$ cat config.mk
export PLATFORM = ihp-sg13g2
export DESIGN_NAME = axis_frame_sink
export DESIGN_NICKNAME = d
export VERILOG_FILES = /design/src/rtl/axis_frame_sink.sv
export SDC_FILE = /design/constraint.sdc
export NUM_CORES = 1
export LEC_CHECK = 0
export BUFFER_PORTS_ARGS = -buffer_cell sg13g2_buf_1
export CAP_MARGIN = 20
export CORE_MARGIN = 20
export CORE_UTILIZATION = 50
export CTS_CLUSTER_SIZE = 4
export DETAILED_ROUTE_END_ITERATION = 8
export PLACE_DENSITY = 0.86
export RECOVER_POWER = 100
export SLEW_MARGIN = 10
export SYNTH_ARGS = -nofsm -noshare
export SYNTH_HDL_FRONTEND = slang
export SYNTH_SLANG_ARGS = --single-unit
$ cat constraint.sdc
create_clock -name clk -period 1.72 [get_ports clk]
set_clock_uncertainty 0.2 [all_clocks]
set_input_delay 0.086 -clock clk [delete_from_list [all_inputs] [get_ports clk]]
set_output_delay 0.086 -clock clk [all_outputs]
set_load 0.02 [all_outputs]
$ cat src/rtl/axis_frame_sink.sv
// axis_frame_sink: reference sink and framing checker for the Axis stream bundle.
// It accepts a raster frame of Width x Height beats, checks sof/eol against that
// geometry, counts completed frames and raises sticky framing error flags.
// s_ready follows a fixed 16-cycle backpressure pattern and never looks at s_valid.
// Optional feature: define AXIS_FRAME_SINK_CHECKSUM_EN to add a 32-bit per-frame
// data checksum output.
module axis_frame_sink #(
    parameter int          DataWidth    = 8,
    parameter int          Width        = 8,
    parameter int          Height       = 8,
    parameter logic [15:0] ReadyPattern = 16'hFFFF,
    parameter int          CntWidth     = 16
) (
    input  logic                 clk,
    input  logic                 rst,
    input  logic [DataWidth-1:0] s_data,
    input  logic                 s_valid,
    input  logic                 s_sof,
    input  logic                 s_eol,
    output logic                 s_ready,
    input  logic                 enable,
    input  logic                 err_clr,
    output logic                 frame_done,
    output logic [CntWidth-1:0]  frame_count,
    output logic [3:0]           err_flags,
`ifdef AXIS_FRAME_SINK_CHECKSUM_EN
    output logic [31:0]          checksum,
`endif
    output logic                 in_frame
);

    localparam int ColW = (Width  > 1) ? $clog2(Width)  : 1;
    localparam int RowW = (Height > 1) ? $clog2(Height) : 1;
    localparam logic [ColW-1:0] LastCol = ColW'(Width - 1);
    localparam logic [RowW-1:0] LastRow = RowW'(Height - 1);

    typedef enum logic {IDLE, FRAME} state_t;

    state_t          state;
    logic [3:0]      ptr;
    logic [ColW-1:0] col;
    logic [RowW-1:0] row;
    logic [ColW-1:0] col_eff;
    logic [RowW-1:0] row_eff;
    logic            beat;
    logic            restart;
    logic            take;
    logic            last_col;
    logic            line_end;
    logic            frame_end;
    logic [3:0]      new_err;

    // Beat decode: a sof beat (or any beat taken from IDLE) is processed as column 0 of row 0.
    always_comb begin
        beat       = s_valid & s_ready;
        restart    = s_sof | (state == IDLE);
        take       = beat & (s_sof | (state == FRAME));
        col_eff    = restart ? '0 : col;
        row_eff    = restart ? '0 : row;
        last_col   = (col_eff == LastCol);
        line_end   = s_eol | last_col;
        frame_end  = line_end & (row_eff == LastRow);
        new_err[0] = beat & ~s_sof & (state == IDLE);
        new_err[1] = beat &  s_sof & (state == FRAME);
        new_err[2] = take &  s_eol & ~last_col;
        new_err[3] = take & ~s_eol &  last_col;
    end

    // Backpressure generator: registered ready from the pattern, pointer frozen while disabled.
    always_ff @(posedge clk or posedge rst) begin
        if (rst) begin
            ptr     <= 4'd0;
            s_ready <= 1'b0;
        end else if (enable) begin
            ptr     <= ptr + 4'd1;
            s_ready <= ReadyPattern[ptr];
        end else begin
            s_ready <= 1'b0;
        end
    end

    // Framing FSM with position counters, frame counter, done pulse and sticky errors.
    always_ff @(posedge clk or posedge rst) begin
        if (rst) begin
            state       <= IDLE;
            in_frame    <= 1'b0;
            col         <= '0;
            row         <= '0;
            frame_done  <= 1'b0;
            frame_count <= '0;
            err_flags   <= 4'd0;
        end else begin
            frame_done <= 1'b0;
            // A new error wins over a simultaneous clear.
            err_flags  <= (err_clr ? 4'd0 : err_flags) | new_err;
            if (take) begin
                if (frame_end) begin
                    state       <= IDLE;
                    in_frame    <= 1'b0;
                    col         <= '0;
                    row         <= '0;
                    frame_count <= frame_count + CntWidth'(1);
                    frame_done  <= 1'b1;
                end else begin
                    state    <= FRAME;
                    in_frame <= 1'b1;
                    if (line_end) begin
                        col <= '0;
                        row <= row_eff + RowW'(1);
                    end else begin
                        col <= col_eff + ColW'(1);
                    end
                end
            end
        end
    end

`ifdef AXIS_FRAME_SINK_CHECKSUM_EN
    logic [31:0] sum;
    logic [31:0] sum_next;

    // Running frame sum; a sof beat starts a fresh sum.
    always_comb begin
        sum_next = (s_sof ? 32'd0 : sum) + 32'(s_data);
    end

    // Accumulate on accepted beats and latch the final sum alongside frame_done.
    always_ff @(posedge clk or posedge rst) begin
        if (rst) begin
            sum      <= 32'd0;
            checksum <= 32'd0;
        end else if (take) begin
            sum <= sum_next;
            if (frame_end) begin
                checksum <= sum_next;
            end
        end
    end
`endif

endmodule

==> impl_metrics.yaml, run 1 <==
synthesis:
  synth_cells: 123
  synth_top_area_share_pct: 59.5
  ys_top_cells_by_count: "29 x dfrbpq_1, 13 x nand2_1, 11 x xnor2_1"
  post_synth_num_cell_types: 24
  ys.flop_type: "dfrbpq_1"
  yosysMostFrequentCell: "dfrbpq_1"
  netlist_area_mm2: 0.00239
  ys_seq_area_share_pct: 59.5
  yosys-top-cells-area: "dfrbpq_1 60%, xnor2_1 6.7%, nand2_1 4.0%"
  synth_top_area_cell: "dfrbpq_1"
  ys_warn_count: 1
  synth_nets: 138
  synth_seq_cells: 29
  syn_area_per_cell_um2: 19.4
detailed_routing:
  drt.antenna.violating_nets: 0
  drc_errors: 0
  vias: 1064
  wl_mm: 4.25
  avgRoutedWirePerCell_um: 23.9
  via_per_inst: 5.98
  drt_first_pass_iters: 4
  drt_iter0_drc: 48
timing:
  max_freq_mhz: 631
  timing.hold.ws_ps: 16.7
  slew_headroom_pct: 90.8
  rsz0062_at_grt: "no"
  drv_fanout: 0
  finalHoldViolCount: 0
  final.setup.tns_ps: 0
  tightest_slew_ps: 230
  drv_slew: 0
  finalCritPeriodShare_pct: 92.1
  period_needed_ps: 1580
  setup_ws_ps: 136
  setup_viol: 0
final_layout:
  final_area_mm2: 0.00285
  fin_nets: 192
  final_cells: 178
  final_util_pct: 64.7
  multiInputGateArea_um2: 927
  drive_gt1_share_pct: 6.18
  syn_to_final_growth_pct: 19.6
  nFillCells: 206
  antenna_cells: 0
  regArea_mm2: 0.00142
power_and_ir_drop:
  vdd_drop_max_mv: 2.09
  total_power_mw: 1.30
  power_density_mw_per_mm2: 456
  power_leakage_nw: 115
floorplanning:
  core_area_mm2: 0.00441
  die_area_mm2: 0.0119
  die_width_um: 109
  nWellTaps: 0
  initial_core_util_pct: 54.1
  num_rows: 17
  die_h_um: 109
  ios: 38
clock_network:
  clock-sinks: 29
  clock_latency_ps: 230
  htreeDepth: 3
  cts_root_buf: "buf_2"
  cts_tree: "built"
  clk_path_buf_depth: 2
  cts_buffers: 9
  clk_pin_slew_ps: 50
critical_path:
  cp-end-kind: "flop"
  critPathArrivalTime_ps: 1490
  critical_path_class: "input pin to flop"
  critical_path_required_ps: 1630
  crit_fanout: 5
  worst_setup_path_start_kind: "input pin"
placed_design:
  place_area_mm2: 0.00263
  gp_congestion: 0.534
  placedCellCount: 157
  portBuffers: 29
  dp_hpwl_mm: 3.21
  pre_cts_slack_ps: 139
global_routing:
  grt_remaining_overflow: 0
  grt_pass1_wl_mm: 6.53
  grt_pass1_vias: 1108
  grtUsageTotal_pct: 5.02
  grt_max_degree: 9
  antenna_found_initial: 0
worst_hold_path:
  hold_class: "input pin to asynchronous set/reset pin"
status:
  status: "finished clean"
run:
  drv_cap: 0
==> worst max-delay path, stage by stage <==
cell           delay, ps
dlygate4sd3_1        360
buf_1                120
nor2b_2              120
nand4_1              220
nor4_2               250
nand4_1              200
xnor2_1              130
==> cells by family after synthesis <==
kind of cell	Yosys count	synth area share [%]
flops	29	59.5
buf+inv	6	1.37
simple gates	54	21.3
xor+xnor	16	9.73
mux	2	1.52
compound gates	16	6.54
==> layout make-up <==
| type | instances | area share, % |
|---|---|---|
| sequential | 29 | 49.8 |
| clock inverter | 3 | 0.572 |
| inverter | 6 | 1.14 |
| timing repair buffer | 43 | 13.2 |
| multi-input combinational | 88 | 32.5 |
| clock buffer | 9 | 2.86 |
==> worst paths after layout <==
check,from,end,slack (ps),depth (start not counted)
setup reg to reg,state$_DFFE_PP0P_,frame_count[15]$_DFFE_PP0P_,180,5
max in group asynchronous,rst,frame_count[8]$_DFFE_PP0P_,840,4
hold / removal,rst,err_flags[2]$_DFF_PP0_,20,2
setup / recovery,s_sof,frame_count[15]$_DFFE_PP0P_,140,7
hold reg to reg,frame_count[15]$_DFFE_PP0P_,frame_count[15]$_DFFE_PP0P_,100,1
min in group clk,frame_count[15]$_DFFE_PP0P_,frame_count[15]$_DFFE_PP0P_,100,1
==> timing repair <==
| item | CTS | global route |
|---|---|---|
| endpoints found under the hold margin | 7 | 0 |
| setup buffers | 0 | 2 |
| hold buffers | 7 | 0 |
| gates resized for setup | 0 | 0 |
| endpoints found under the setup margin | 0 | 1 |
==> flip-flops by register name, summed over array words and instances, names as in the netlist <==
name / count
frame_count: 16
err_flags: 4
col: 3
row: 3
frame_done: 1
s_ready: 1
state: 1
==> power by group <==
part,internal [mW],total (mW),switching (mW)
clock network,0.107,0.259,0.151
logic,0.0346,0.0746,0.0401
registers,0.946,0.967,0.0213
total,1.09,1.30,0.212
==> placed cells by master, fill, tap and decap left out, drive strengths merged, types with 5 or more instances in the layout <==
master,synthesis,layout
nor2,8,8
dfrbpq,29,29
and2,5,5
inv,6,9
xor2,5,5
nand3,7,7
o21ai,10,10
nand2,13,13
xnor2,11,11
dlygate4sd3,0,7
buf,0,45
nand4,6,6
==> metal layers <==
layer / vias to the layer above / track usage (%) / routed length (µm)
Metal1: 554 / - / -
Metal2: 490 / 13.3 / 2460
Metal3: 20 / 7.23 / 1670
Metal4: 0 / 0.400 / 123
Metal5: - / 0 / 0
Power figures use the tool's default switching activity.
==> run 2, diff against run 1 <==
--- a/config.mk
+++ b/config.mk
@@ -8,10 +8,10 @@
 export BUFFER_PORTS_ARGS = -buffer_cell sg13g2_buf_1
 export CAP_MARGIN = 20
 export CORE_MARGIN = 20
-export CORE_UTILIZATION = 50
+export CORE_UTILIZATION = 47
 export CTS_CLUSTER_SIZE = 4
 export DETAILED_ROUTE_END_ITERATION = 8
-export PLACE_DENSITY = 0.86
+export PLACE_DENSITY = 0.85
 export RECOVER_POWER = 100
 export SLEW_MARGIN = 10
 export SYNTH_ARGS = -nofsm -noshare
==> constraint.sdc (replaced) <==
create_clock -name clk -period 1.45 [get_ports clk]
set_clock_uncertainty 0.2 [all_clocks]
set_input_delay 0.0725 -clock clk [delete_from_list [all_inputs] [get_ports clk]]
set_output_delay 0.0725 -clock clk [all_outputs]
set_load 0.02 [all_outputs]
==> run 2 against run 1 <==
  * Design area increased by 4.9%
  * Clock-buffer cell count stayed put
  * Global-route usage is 0.37 points higher
  * Hold slack better by 24 ps
  * Non-clock buffer count grew 8
  * Power grew 28%
  * Combinational power rose by 25%
  * Utilization is 2.8 points lower
  * Critical path type is now flop to flop
  * Largest power group unchanged
==> impl_metrics.yaml, run 2 (synthesis gave the netlist of run 1 again) <==
final_layout:
  fin_nets: 200
  multiInputGateArea_um2: 933
  mostFrequentLayoutCells: "40 x buf_1, 26 x dfrbpq_1, 13 x nand2_1, 11 x xnor2_1, 10 x o21ai_1"
  syn_to_final_growth_pct: 25.5
  nFillCells: 247
  regArea_mm2: 0.00143
  final_util_pct: 61.9
  antenna_cells: 0
  top_regs: "frame_count: 16 flops, err_flags: 4 flops"
  drive_gt1_share_pct: 9.68
  layout_commonest_cell: "buf_1"
  largest_reg_flops: 16
  registers.top_by_ff_count: "frame_count"
detailed_routing:
  drc_errors: 0
  route.metal3.wl_mm: 1.63
  via_per_inst: 5.97
  vias: 1110
  wl_mm: 4.48
  drt.antenna.violating_nets: 0
  drt_iter0_drc: 65
  drt_first_pass_iters: 5
  wl_metal4_um: 237
  wl_metal2_mm: 2.62
  avgRoutedWirePerCell_um: 24.1
  top_layer: "Metal4"
critical_path:
  worst_setup_path_start_kind: "flop"
  r2r-start: "frame_count[6]$_DFFE_PP0P_"
  critical_path_class: "flop to flop"
  r2r_slack_ps: 50
  critical_path_required_ps: 1350
  r2r_cells: 6
  timing.rr.end: "frame_count[12]$_DFFE_PP0P_"
  critPathArrivalTime_ps: 1300
  cp-end-kind: "flop"
  crit_fanout: 5
power_and_ir_drop:
  power_leakage_nw: 132
  power_density_mw_per_mm2: 558
  p_seq_share_pct: 69.2
  p_switching_mw: 0.265
  vdd_drop_max_mv: 3.56
  total_power_mw: 1.67
  power_frac_clock_pct: 25.2
  p_comb_share_pct: 5.6
  p_sw_share_pct: 15.9
  p_int_mw: 1.40
clock_network:
  clk_path_buf_depth: 2
  clk_pin_slew_ps: 40
  cts_tree: "built"
  clock_latency_ps: 220
  cts_buffers: 9
  htreeDepth: 3
  cts_root_buf: "buf_4"
  clock-sinks: 29
status:
  status: "finished clean"
floorplanning:
  die_h_um: 111
  initial_core_util_pct: 49.4
  num_rows: 18
  die_width_um: 111
  nWellTaps: 0
  die_area_mm2: 0.0124
  ios: 38
  core_area_mm2: 0.00483
global_routing:
  grt_pass1_vias: 1057
  grt_pass1_wl_mm: 6.98
  grt_max_degree: 9
  antenna_found_initial: 0
  grt_remaining_overflow: 0
  grtUsageTotal_pct: 5.38
placed_design:
  gp_congestion: 0.483
  dp_hpwl_mm: 3.30
  portBuffers: 29
  pre_cts_slack_ps: 6.88
timing:
  finalCritPeriodShare_pct: 96.5
  period_needed_ps: 1400
  drv_fanout: 0
  setup_ws_ps: 51.4
  slew_headroom_pct: 91.5
  finalHoldViolCount: 0
  rsz0062_at_grt: "yes"
  setup_viol: 0
  timing.hold.ws_ps: 40.8
  tightest_slew_ps: 214
  drv_slew: 0
  max_freq_mhz: 715
worst_hold_path:
  min-delay-start: "s_sof"
  hold_path_end: "err_flags[2]$_DFF_PP0_"
  hold_depth: 4
  hold_class: "input pin to flop"
run:
  drv_cap: 0
[run 2: cell count changes in the layout (fill, tap and decap cells not counted), moves of 2 or more]
cell	change
buf_1	+4
buf_2	-7
buf_4	+9
dfrbpq_1	-3
dfrbpq_2	+3
dlygate4sd3_1	+2
[run 2: repair_timing]
action / in CTS / in global routing
setup endpoints to repair: 0 / 11
hold buffers: 9 / 1
hold endpoints to repair: 9 / 1
resized for setup: 0 / 4
setup buffers: 0 / 3
[run 2: metrics by stage]
stage	cells	TNS, ps	cell area [µm²]
final	186	0	2990
after global routing	186	-17.0	2990
after CTS	183	0	2960
after detailed placement	162	0	2670
after global placement	162	0	2670
after floorplan	123	0	2390
[run 2: power by group through the flow]
stage                     registers (mW)  clock network (mW)  logic, mW
after global placement              1.16                   0     0.0737
after global routing                1.16               0.468      0.103
after detailed placement            1.16                   0     0.0777
after floorplan                     1.16                   0     0.0470
final                               1.16               0.421     0.0932
after CTS                           1.15               0.430     0.0905
[run 2: layout make-up]
class | count | area share [%]
Clock buffer | 9 | 4.36
Clock inverter | 3 | 0.545
Multi-Input combinational cell | 88 | 31.2
Inverter | 6 | 1.09
Sequential cell | 29 | 47.6
Timing Repair Buffer | 51 | 15.2
[run 2: critical path, cell delays in order, from the launching register on]
cell	delay, ps
dfrbpq_1	210
and4_1	190
nand4_1	140
nor4_2	140
buf_2	130
nand4_1	150
xnor2_1	120
[run 2: worst max path at each step]
stage,start,end,depth (start not counted)
CTS,row[0]$_DFFE_PP0P_,frame_count[12]$_DFFE_PP0P_,5
finish,frame_count[6]$_DFFE_PP0P_,frame_count[12]$_DFFE_PP0P_,6
global placement,frame_count[5]$_DFFE_PP0P_,frame_count[15]$_DFFE_PP0P_,5
detailed placement,row[0]$_DFFE_PP0P_,frame_count[12]$_DFFE_PP0P_,5
global route,row[1]$_DFFE_PP0P_,frame_count[12]$_DFFE_PP0P_,6
floorplan,state$_DFFE_PP0P_,frame_count[12]$_DFFE_PP0P_,5
[run 2: per-layer routing]
metal	track usage, %	up-vias
Metal3	6.60	41
Metal1	-	572
Metal4	0.157	0
Metal2	16.1	497
Metal5	0	-
